**config.mk**
```make
export PLATFORM = asap7
export DESIGN_NAME = inst_fetch
export DESIGN_NICKNAME = d
export VERILOG_FILES = /design/src/rtl/inst_fetch.sv
export SDC_FILE = /design/constraint.sdc
export NUM_CORES = 1
export LEC_CHECK = 0
export ABC_AREA = 1
export ABC_CLOCK_PERIOD_IN_PS = 223
export BUFFER_PORTS_ARGS = -buffer_cell BUFx2_ASAP7_75t_R
export CORE_MARGIN = 0.75
export CORE_UTILIZATION = 45
export CORNER = BC
export DETAILED_ROUTE_END_ITERATION = 7
export PLACE_DENSITY = 0.69
export SETUP_SLACK_MARGIN = 30.0
export SYNTH_ARGS = -nofsm -noshare
export SYNTH_HDL_FRONTEND = slang
export SYNTH_SLANG_ARGS = --single-unit
```
**constraint.sdc**
```tcl
# times in ps, capacitances in fF
create_clock -name clk -period 223 [get_ports clk]
set_input_delay 22.3 -clock clk [delete_from_list [all_inputs] [get_ports clk]]
set_output_delay 22.3 -clock clk [all_outputs]
set_load 3 [all_outputs]
```
**src/rtl/inst_fetch.sv**
```systemverilog
// Instruction-fetch initiator: owns the PC, drives the synchronous im read port and
// hands decode an instruction stream with stall hold, redirect squash and misalignment fault.
module inst_fetch #(
  parameter logic [31:0] RESET_PC = 32'h0000_0000,
  parameter int          CNT_W    = 32
) (
  input  logic             clk,
  input  logic             rst_n,
  output logic [31:0]      im_addr,
  input  logic [31:0]      im_data,
  input  logic             stall,
  input  logic             redirect_valid,
  input  logic [31:0]      redirect_pc,
  output logic             inst_valid,
  output logic [31:0]      inst,
  output logic [31:0]      inst_pc,
  output logic             fault,
  output logic [CNT_W-1:0] fetch_cnt
);

  // state    | meaning
  // ST_BOOT  | first cycle after reset: RESET_PC issued, nothing live yet
  // ST_RUN   | streaming: one address issued per cycle
  // ST_FAULT | misaligned redirect seen; frozen until reset
  localparam logic [1:0] ST_BOOT  = 2'd0;
  localparam logic [1:0] ST_RUN   = 2'd1;
  localparam logic [1:0] ST_FAULT = 2'd2;

  logic [1:0]       state_q, state_d;
  logic [31:0]      pc_q, pc_d;
  logic [31:0]      req_pc_q, req_pc_d;
  logic             req_valid_q, req_valid_d;
  logic [CNT_W-1:0] cnt_q, cnt_d;

  logic in_fault;
  logic hold;

  assign in_fault = (state_q == ST_FAULT);
  assign hold     = stall & req_valid_q;

  assign inst_valid = req_valid_q & (state_q == ST_RUN) & ~redirect_valid;
  assign inst       = inst_valid ? im_data  : 32'h0;
  assign inst_pc    = inst_valid ? req_pc_q : 32'h0;
  assign fault      = in_fault;
  assign fetch_cnt  = cnt_q;

  // Re-reading req_pc_q while stalled keeps im_data stable for the held instruction.
  always_comb begin
    im_addr = pc_q;
    if (in_fault) begin
      im_addr = req_pc_q;
    end else if (redirect_valid) begin
      im_addr = redirect_pc;
    end else if (hold) begin
      im_addr = req_pc_q;
    end
  end

  always_comb begin
    state_d     = state_q;
    pc_d        = pc_q;
    req_pc_d    = req_pc_q;
    req_valid_d = req_valid_q;
    if (!in_fault) begin
      if (redirect_valid) begin
        if (redirect_pc[1:0] == 2'b00) begin
          req_pc_d    = redirect_pc;
          req_valid_d = 1'b1;
          pc_d        = redirect_pc + 32'd4;
          state_d     = ST_RUN;
        end else begin
          req_pc_d    = redirect_pc;
          req_valid_d = 1'b0;
          state_d     = ST_FAULT;
        end
      end else if (!hold) begin
        req_pc_d    = pc_q;
        req_valid_d = 1'b1;
        pc_d        = pc_q + 32'd4;
        state_d     = ST_RUN;
      end
    end
  end

  always_comb begin
    cnt_d = cnt_q;
    if (inst_valid && !stall) begin
      cnt_d = cnt_q + CNT_W'(1);
    end
  end

  always_ff @(posedge clk or negedge rst_n) begin
    if (!rst_n) begin
      state_q     <= ST_BOOT;
      pc_q        <= RESET_PC;
      req_pc_q    <= 32'h0;
      req_valid_q <= 1'b0;
      cnt_q       <= '0;
    end else begin
      state_q     <= state_d;
      pc_q        <= pc_d;
      req_pc_q    <= req_pc_d;
      req_valid_q <= req_valid_d;
      cnt_q       <= cnt_d;
    end
  end

endmodule

```
Yosys cells after proc, flatten, opt, wreduce, memory -nomap -nowiden. Cells that the tools add are included.

Flip-flop bits (word level): 99. Input bits: 68. Output and inout bits: 130. Logic and storage cells: 36.

Add/sub/neg operators: 3. Equal/unequal tests: 4. Multiplexer cells: 14. Bitwise logic cells: 5. Reduce and logical (&&, ||, !) cells: 5.

Operator list (count): two-way mux 32 bit (8); adder 32 x 3 -> 32 bit (second input constant) (2); adder 32 x 1 -> 32 bit (second input constant) (1); two-way mux 2 bit (3); AND 1 bit (3); two-way mux 1 bit (3); AND reduction 3 bit (1); equality test 2 x 1 -> 1 bit (second input constant) (1); equality test 2 bit (second input constant) (1); zero test 2 bit (1); != test 2 x 1 -> 1 bit (second input constant) (1); != test 2 bit (second input constant) (1); NOT 1 bit (2); AND reduction 2 bit (1); logical AND 1 bit (1); zero test 1 bit (1).

Longest topological paths before layout. Gate-level depths: netlist of run 1.

Depth after elaboration: 4. Gate-level depth with buffers: 12.

Worst setup path before layout of run 1. OpenSTA, ideal clock, no wires.

Kind: register to output. Start point: register state_q[0]. End point: output port im_addr[21]. Data arrival time: 192.6 ps. Required time: 200.7 ps. Path slack: 8.1 ps. Cell stages (with the launch flop): 8. Cells stage by stage: DFFASRHQNx1 INVx2 NOR2x1 NOR2x1 INVx1 BUFx2 BUFx2 AO32x1.

Longest elaborated chain between the ends: 2.

Ends and longest elaborated chain: from (decl) (line 29) `logic [1:0] state_q, state_d;`; from (signal assigned) (line 100) `state_q <= state_d;`; equality test 2 bit (line 38) `assign in_fault = (state_q == ST_FAULT);`; net fault (line 17) `output logic fault,`; two-way mux 32 bit; to (decl) (line 9) `output logic [31:0] im_addr,`.

The timed path passes the listed nets, and every way through them passes these cells.

Final worst setup path of run 1.
Start point: register state_q[0]. End point: output port im_addr[17].

Longest elaborated chain between the ends: 2.

Ends and longest elaborated chain (line): equality test 2 bit (38); two-way mux 32 bit.

Every way passes these cells.

==> results.toml, run 1 <==
[global_routing]
grt_pass1_vias = 8668
overflow = 0
track_usage_pct = 11.6
grt_pass1_wl_um = 4460
grt_max_degree = 67

[timing]
worst_slack_ps = -21.5
tightest_slew_ps = 148
maxSlewHeadroom_pct = 53.7
finalHoldViolCount = 0
setup-violations-final = 104
timing.fmax_mhz = 4090
rsz0062_at_grt = "yes"
clock_skew_ps = 4.56
period_share_pct = 110
finalCriticalPeriod_ps = 244
drv_slew = 0

[cts]
insertion_delay_ps = 54
path_clk_slew_ps = 26
cts-root-buf = "BUFx4"
clkSinkCount = 98
numCtsBuffers = 9
ctsHtreeMaxLevel = 3
clock_path_buffers = 2
tritoncts = "done"

[die]
start_util_pct = 45.9
die_y_um = 17.4
design.core.area_um2 = 249
die_width_um = 17.4
die-area_um2 = 304
fp-row-count = 58
pin_count = 198

[route]
drt_wl_total_um = 2980
firstDrtPassIters = 3
wire_per_inst_um = 2.08
vias = 9345
drcViolationCount = 0
vias_per_cell = 6.53
antenna_left = 0
drtIter0Drc = 108

[placed_design]
placed_area_um2 = 140
gp_congestion = 0.623
port_buffers = 197
dp_hpwl_um = 2220
dp_slack_ps = -5.87

[critical_path]
crit_slowest_cell = "DFFASRHQNx1"
cp_cell_sequence = "INVx2 -> AND3x4 -> NOR2x2 -> BUFx6f -> INVx6 -> AO32x1 -> BUFx3"
worstPathRequired_ps = 201
r2r_slack_ps = -8
path_max_fanout = 7
path_class = "reg -> out"
cp.arrival_ps = 222
critPathMaxStageDelay_ps = 51
cp-start-kind = "flip-flop"
cp-end-kind = "output port"

[final_layout]
post-route-cell-area_um2 = 158
drive_gt1_share_pct = 41.5
synthToLayoutAreaGrowth_pct = 38.8
final_nets = 1377
diodes = 0

[yosys]
synth_common_cells = "162 x NOR2x1, 139 x NAND2x1, 99 x INVx1"
postSynth.asyncResetShare_pct = 100
yosys_most_used_dff = "DFFASRHQNx1"
ys_warn_count = 1
yosysUniqueCellTypes = 31
postSynthAreaPerCell_um2 = 0.127
syn_area_um2 = 114
syn_inst = 899
yosysSeqAreaShare_pct = 32.5
yosysTopAreaCell = "DFFASRHQNx1"
synth.top_cell.area_share_pct = 32.5
yosysMostFrequentCell = "NOR2x1"
synthTopCellsByArea = "DFFASRHQNx1 33%, NOR2x1 12%, NAND2x1 11%"
synth_seq_cells = 98

[power_and_ir_drop]
powerDensity_nw_per_um2 = 8340
peakVddDrop_mv = 3.35
power.total_uw = 1320
p_leak_uw = 0.105

[run_status]
status = "finished, violations left"
violations = "setup timing"

[min_path]
hp-class = "in -> reg"

[run]
maxCapViolations = 0
[timing repair]
action | CTS | global route
setup buffers | 21 | 14
endpoints found under the setup margin | 127 | 159
cloned | 5 | 5
pin swaps | 14 | 20
hold endpoints to repair | 41 | 5
hold buffers | 13 | 5
resized for setup | 164 | 90
[registers in the layout, indices dropped and copies added (netlist names)]
name       cells
fetch_cnt     32
pc_q          32
req_pc_q      32
state_q        2
[critical path: cells and delay by family, from the launching register on]
kind | cells | cell delay, ps
buffers and inverters | 4 | 57
flip-flops | 1 | 51
AND/OR/NAND/NOR | 2 | 39
AO/OA/AOI/OAI | 1 | 21
[final cells by class]
type	count	area [µm²]
tie	98	4.29
fill	1353	90.1
tap	116	3.38
timing repair inverter	2	0.175
multi-input combinational	663	72.2
timing repair buffer	333	33.7
inverter	104	4.75
sequential	98	37.1
clock buffer	9	0.919
clock inverter	7	1.92
[where the power goes]
part | switching (µW) | internal, µW | leakage [µW]
clock | 294 | 135 | 0.00145
combinational | 235 | 156 | 0.0925
sequential | 26.4 | 475 | 0.0109
[routing by layer]
| layer | wire length, µm | part of all wire (%) | track usage, % | up-vias |
|---|---|---|---|---|
| M1 | - | - | - | 3565 |
| M2 | 1140 | 38 | 28.0 | 5103 |
| M3 | 1480 | 50 | 23.7 | 568 |
| M4 | 280 | 9.4 | 2.40 | 109 |
| M5 | 82 | 2.8 | 2.76 | 0 |
| M6 | 0 | 0 | 0 | 0 |
| M7 | 0 | 0 | 0 | - |
[cells in the final DEF (no fill, tap or decap), drive strengths merged]
cell type	instances
DFFASRHQN	98
CKINVDC	5
OAI22	5
AOI21	15
AOI22	2
AND5	1
AND3	27
OAI21	54
OA21	10
NAND2	159
NAND3	13
TIEHI	98
XOR2	32
AO21	35
INV	108
AND2	81
BUF	342
NOR3	15
NOR2	178
AO32	29
AND4	7
[logic make-up (layout without fill, tap and decap cells)]
group                     Yosys count  in the layout  synth area share, %
and+or+nand+nor                   480            481                 40.7
AOI/OAI and AO/OA                 150            150                 14.5
buffers and inverters             138            455                 7.65
DFF                                98             98                 32.5
xor gates and xnor gates           32             32                 4.53
other                               1             98               0.0383
[worst paths after layout]
kind                                 startpoint       endpoint  cells after the start
worst max-delay path                 state_q[0]    im_addr[17]                      7
worst max register to register       state_q[0]  fetch_cnt[25]                      9
worst min register to register    fetch_cnt[27]  fetch_cnt[27]                      1
max in group asynchronous                 rst_n   req_pc_q[18]                      5
worst min-delay path            redirect_pc[25]   req_pc_q[25]                      4
min in group asynchronous                 rst_n   req_pc_q[25]                      5
[stage by stage]
stage	util [%]	setup TNS, ps	instances	hold slack, ps
global placement	56.3	-52.4	1351	27.6
global route	63.8	-2080	1430	0.0167
finish	63.8	-1282	1430	1.40
floorplan	-	0	996	5.40
CTS	61.1	-1269	1406	0.0450
detailed placement	56.3	-90.9	1351	27.6
Power figures use the tool's default switching activity.
==> run 2: changes to the inputs <==
CTS_BUF_LIST = BUFx8_ASAP7_75t_R BUFx16f_ASAP7_75t_R   (was not set)
==> run 2 against run 1 <==
  * The flow still finishes with violations (setup timing)
  * Maximum frequency increased by 3.3%
  * Sequential power about the same
  * Highest routed layer unchanged
  * Combinational power decreased by 4%
  * Clock power increased by 21%
  * Sequential share of layout area increased by 0.35 points
  * Worst setup slack improved by 7.9 ps
  * Largest cell class unchanged
  * Largest power group is now clock
  * Power increased by 5.9%
==> results.toml, run 2 (synthesis results as in run 1) <==
[timing]
rsz0062_at_grt = "yes"
timing.fmax_mhz = 4230
finalCriticalPeriod_ps = 237
setup-violations-final = 107
maxSlewHeadroom_pct = 56.1
tightest_slew_ps = 141
worst_slack_ps = -13.6
finalHoldViolCount = 0
drv_slew = 0
clock_skew_ps = 3.63
period_share_pct = 106

[global_routing]
grt_max_degree = 67
overflow = 0
grt_pass1_vias = 8561
grt_pass1_wl_um = 4420
track_usage_pct = 11.6

[min_path]
hold_start = "redirect_pc[1]"
hp-class = "in -> reg"

[critical_path]
crit_start = "state_q[0]"
cp-start-kind = "flip-flop"
critPathMaxStageDelay_ps = 48
path_max_fanout = 8
path_class = "reg -> reg"
cp.arrival_ps = 268
cp-end-kind = "flip-flop"
crit_slowest_cell = "DFFASRHQNx1"
cp_cell_sequence = "INVx2 -> BUFx3 -> AND3x4 -> BUFx3 -> NAND2x2 -> NOR2x2 -> AND3x4 -> AND3x1 -> XOR2x2"
worstPathRequired_ps = 255
r2r-start = "state_q[0]"
r2r_slack_ps = -14

[die]
die_width_um = 17.4
pin_count = 198
design.core.area_um2 = 249
fp-row-count = 58
die-area_um2 = 304
start_util_pct = 45.9
die_y_um = 17.4

[power_and_ir_drop]
p_clk_share_pct = 37.2
p_int_uw = 842
swShare_pct = 39.8
p_leak_uw = 0.102
switchingPower_uw = 558
power_frac_seq_pct = 35.9
peakVddDrop_mv = 3.71
powerDensity_nw_per_um2 = 8970
p_comb_share_pct = 26.9

[route]
wl_m2_um = 1110
vias = 9246
firstDrtPassIters = 4
drcViolationCount = 0
drt_wl_total_um = 2950
wire_per_inst_um = 2.08
antenna_left = 0
wl_m4_um = 318
vias_per_cell = 6.54
dr_wl_m3_um = 1440
drtIter0Drc = 93

[final_layout]
final_util_pct = 62.8
drive_gt1_share_pct = 39.9
layout_commonest_cell = "NOR2x1"
most-common-layout-cells = "157 x NOR2x1, 133 x NAND2x1, 114 x BUFx3, 114 x BUFx2"
diodes = 0
final_nets = 1361
post-route-cell-area_um2 = 156
synthToLayoutAreaGrowth_pct = 36.8

[cts]
tritoncts = "done"
insertion_delay_ps = 45
numCtsBuffers = 9
ctsHtreeMaxLevel = 3
clock_path_buffers = 2
clkSinkCount = 98
cts-root-buf = "BUFx8"
path_clk_slew_ps = 18

[placed_design]
port_buffers = 197
dp_slack_ps = -5.87
gp_congestion = 0.623
dp_hpwl_um = 2220
placed_area_um2 = 140

[run]
maxCapViolations = 0

[run_status]
violations = "setup timing"
status = "finished, violations left"
## run 2: cell types whose count changed in the layout (fill, tap and decap cells not counted), sizes merged
cell | previous run | this run
AND3 | 27 | 26
BUF | 342 | 327
## run 2: final cells by class
cell class              instances  area (µm²)
clock buffers                   9        1.57
clock inverters                 7        1.92
fillers                      1349        92.5
inverters                     104        4.74
multi-input cells             662        71.1
flip-flops and latches         98        37.1
well taps                     116        3.38
tie cells                      98        4.29
repair buffers                318        31.7
repair inverters                2       0.219
## run 2: critical path, delay by kind of cell, from the launching register on
| family | cells | cell delay [ps] |
|---|---|---|
| and+or+nand+nor | 5 | 101 |
| DFF | 1 | 48 |
| xor gates and xnor gates | 1 | 24 |
| buffers and inverters | 3 | 48 |
## run 2: through the flow
step | hold WS, ps | std cells | total power [µW] | setup TNS [ps]
floorplan | 5.40 | 996 | 776 | 0
global placement | 27.6 | 1351 | 875 | -52.4
global route | 4.48 | 1414 | 1440 | -1425
detailed placement | 27.6 | 1351 | 876 | -90.9
finish | 4.78 | 1414 | 1400 | -814
CTS | 4.21 | 1392 | 1400 | -449
## run 2: power groups by stage
stage,logic [µW],registers [µW],clock network [µW]
after CTS,369,503,523
after floorplan,263,513,0
final,377,503,521
after global placement,359,516,0
after global routing,394,504,541
after detailed placement,360,516,0
## run 2: final timing paths
| check | to | cells after the start |
|---|---|---|
| worst min-delay path | req_pc_q[1] | 4 |
| worst min register to register | fetch_cnt[27] | 1 |
| max in group asynchronous | pc_q[3] | 4 |
| worst max-delay path | fetch_cnt[25] | 9 |
| worst max register to register | fetch_cnt[25] | 9 |
| min in group asynchronous | req_pc_q[25] | 4 |
## run 2: layer usage
| layer | global-route usage (%) | part of all wire (%) | vias up |
|---|---|---|---|
| M3 | 23.4 | 49 | 620 |
| M2 | 27.9 | 38 | 4982 |
| M5 | 2.46 | 2.6 | 0 |
| M4 | 2.62 | 11 | 112 |
| M7 | 0 | 0 | - |
| M6 | 0 | 0 | 0 |
| M1 | - | - | 3532 |
## run 2: timing repair
action | 4_1_cts | 5_1_grt
setup buffers | 15 | 16
cloned | 5 | 6
endpoints found under the hold margin | 6 | 0
setup endpoints to repair | 125 | 156
hold buffers | 5 | 0
resized for setup | 167 | 66
pin swaps | 17 | 14
==> run 3: changes to the inputs <==
ABC_AREA = not set   (was 1)
PLACE_DENSITY = 0.7   (was 0.69)
==> run 3 against run 2 <==
  * The flow still finishes with violations (setup timing)
  * Cell area shrank 5.4%
  * Via count up 1.0%
  * Clock skew up 1.1 ps
  * First-iteration DRC count grew 140%
  * Critical endpoint is now im_addr[3]
  * Largest power group is now combinational cells
  * Highest routed layer unchanged
==> results.toml, run 3 <==
[timing]
worst_slack_ps = -17.8
rsz0062_at_grt = "yes"
fin_setup_tns_ps = -1282
drv_slew = 0
finalCriticalPeriod_ps = 241
setup-violations-final = 115
clock_skew_ps = 4.78
maxSlewHeadroom_pct = 59.5
period_share_pct = 108
finalHoldViolCount = 0
tightest_slew_ps = 130
timing.fmax_mhz = 4150

[route]
firstDrtPassIters = 4
drcViolationCount = 0
drtIter0Drc = 224
vias = 9340
vias_per_cell = 7.03
drt_wl_total_um = 2850
antenna_left = 0
wire_per_inst_um = 2.15

[die]
pin_count = 198
die-area_um2 = 271
start_util_pct = 45.5
die_y_um = 16.5
die_width_um = 16.5
fp-row-count = 55
design.core.area_um2 = 221

[run_status]
status = "finished, violations left"
violations = "setup timing"

[yosys]
yosysUniqueCellTypes = 39
synth.top_cell.area_share_pct = 36.9
yosys.area_share.simple_pct = 26.4
synth_comb_area_leader = "simple AND/OR/NAND/NOR gates"
synth_xor_area_share_pct = 5.93
yosysTopAreaCell = "DFFASRHQNx1"
ys_warn_count = 1
postSynthAreaPerCell_um2 = 0.134
yosys_most_used_dff = "DFFASRHQNx1"
synth-compound-area-share_pct = 23.3
synthTopCellsByArea = "DFFASRHQNx1 37%, AO32x1 6.4%, AND2x2 5.6%"
syn_area_um2 = 101
synth_common_cells = "98 x DFFASRHQNx1, 82 x INVx1, 64 x AND2x2"
syn_inst = 751
yosysSeqAreaShare_pct = 36.9
synth_seq_cells = 98
postSynth.asyncResetShare_pct = 100
synthAdderAreaFrac_pct = 0
yosysMostFrequentCell = "DFFASRHQNx1"

[run]
maxCapViolations = 0

[final_layout]
drive_gt1_share_pct = 49.2
layout_commonest_cell = "BUFx3"
final_util_pct = 66.8
synthToLayoutAreaGrowth_pct = 46.8
ff_latch_area_um2 = 37.1
multiInputGateArea_um2 = 58.8
most-common-layout-cells = "171 x BUFx3, 151 x BUFx2, 98 x DFFASRHQNx1, 98 x TIEHIx1, 77 x INVx1"
nFillCells = 1225
finalNonFillerCells = 1329
final_nets = 1282
diodes = 0

[global_routing]
grt_max_degree = 33
grt_pass1_wl_um = 4340
overflow = 0
track_usage_pct = 12.7
grt_pass1_vias = 8520

[cts]
numCtsBuffers = 9
path_clk_slew_ps = 15
tritoncts = "done"
cts-root-buf = "BUFx8"
insertion_delay_ps = 45
ctsHtreeMaxLevel = 3
clkSinkCount = 98
clock_path_buffers = 2

[placed_design]
dp.cells = 1244
dp_hpwl_um = 2070
gp_congestion = 0.583
port_buffers = 197
dp_slack_ps = -8.81

[power_and_ir_drop]
powerDensity_nw_per_um2 = 30300
p_leak_uw = 0.0957
peakVddDrop_mv = 10.4

[critical_path]
worstPathRequired_ps = 201
cp-end-kind = "output port"
cp.arrival_ps = 219
path_class = "reg -> out"
path_max_fanout = 7
cp-start-kind = "flip-flop"

[min_path]
hp-class = "in -> reg"
==> run 3: cell types whose count changed after synthesis, moves of 32 or more <==
cell | previous run | this run
NAND2x1 | 139 | 38
NOR2x1 | 162 | 53
OAI21x1 | 54 | 12
OR3x1 | 0 | 48
XNOR2x2 | 0 | 32
==> run 3: final timing paths <==
check                                     start       endpoint  slack, ps  cells after the start
worst min register to register          pc_q[1]        pc_q[1]         37                      1
max in group asynchronous                 rst_n   fetch_cnt[0]        141                      3
worst min-delay path            redirect_pc[30]   req_pc_q[30]          4                      4
worst max register to register     fetch_cnt[1]  fetch_cnt[18]        -11                      8
worst max-delay path                 state_q[1]     im_addr[3]        -18                      7
min in group asynchronous                 rst_n       pc_q[23]          5                      2
==> run 3: metal layers <==
metal	vias to the layer above	global-route usage, %	routed length, µm
M7	-	0	0
M6	0	0	0
M5	0	3.65	112
M4	143	4.18	406
M3	762	25.5	1380
M2	4961	29.1	955
M1	3474	-	-
==> run 3: power breakdown <==
| part | internal (µW) | switching, µW |
|---|---|---|
| clock network | 209 | 273 |
| logic | 1450 | 1370 |
| registers | 967 | 208 |
==> run 3: area by class of cell <==
type / count / area share, %
tie: 98 / 2.90
clock buffer: 9 / 1.07
timing repair buffer: 398 / 25.6
sequential: 98 / 25.1
inverter: 82 / 2.54
tap: 110 / 2.17
clock inverter: 7 / 0.770
multi-input combinational: 527 / 39.8
==> run 3: cell families after synthesis <==
family,Yosys count
xor gates and xnor gates,37
buffers and inverters,132
DFF,98
AOI/OAI and AO/OA,202
other,1
and+or+nand+nor,281
==> run 3: repair_timing <==
item                       in CTS  in global routing
hold endpoints to repair        6                  0
pin swaps                      60                 45
setup endpoints to repair     175                161
gates resized for setup       111                 40
gates cloned                   10                  0
setup buffers                  35                 23
hold buffers                    1                  0
==> run 3: metrics by stage <==
step	instance area, µm²	total power (µW)	hold slack, ps
floorplan	107	2750	5.40
global placement	133	3440	36.4
detailed placement	133	3460	37.1
CTS	144	4320	3.39
global route	148	4620	3.25
finish	148	4480	4.48
==> run 3: worst max-delay path, stage by stage (launching register included) <==
cell and delay [ps]:
DFFASRHQNx1 47, INVx2 13, BUFx12f 15, NAND2x2 15, AND2x6 25, AO32x1 23
AO21x1 18, BUFx3 16
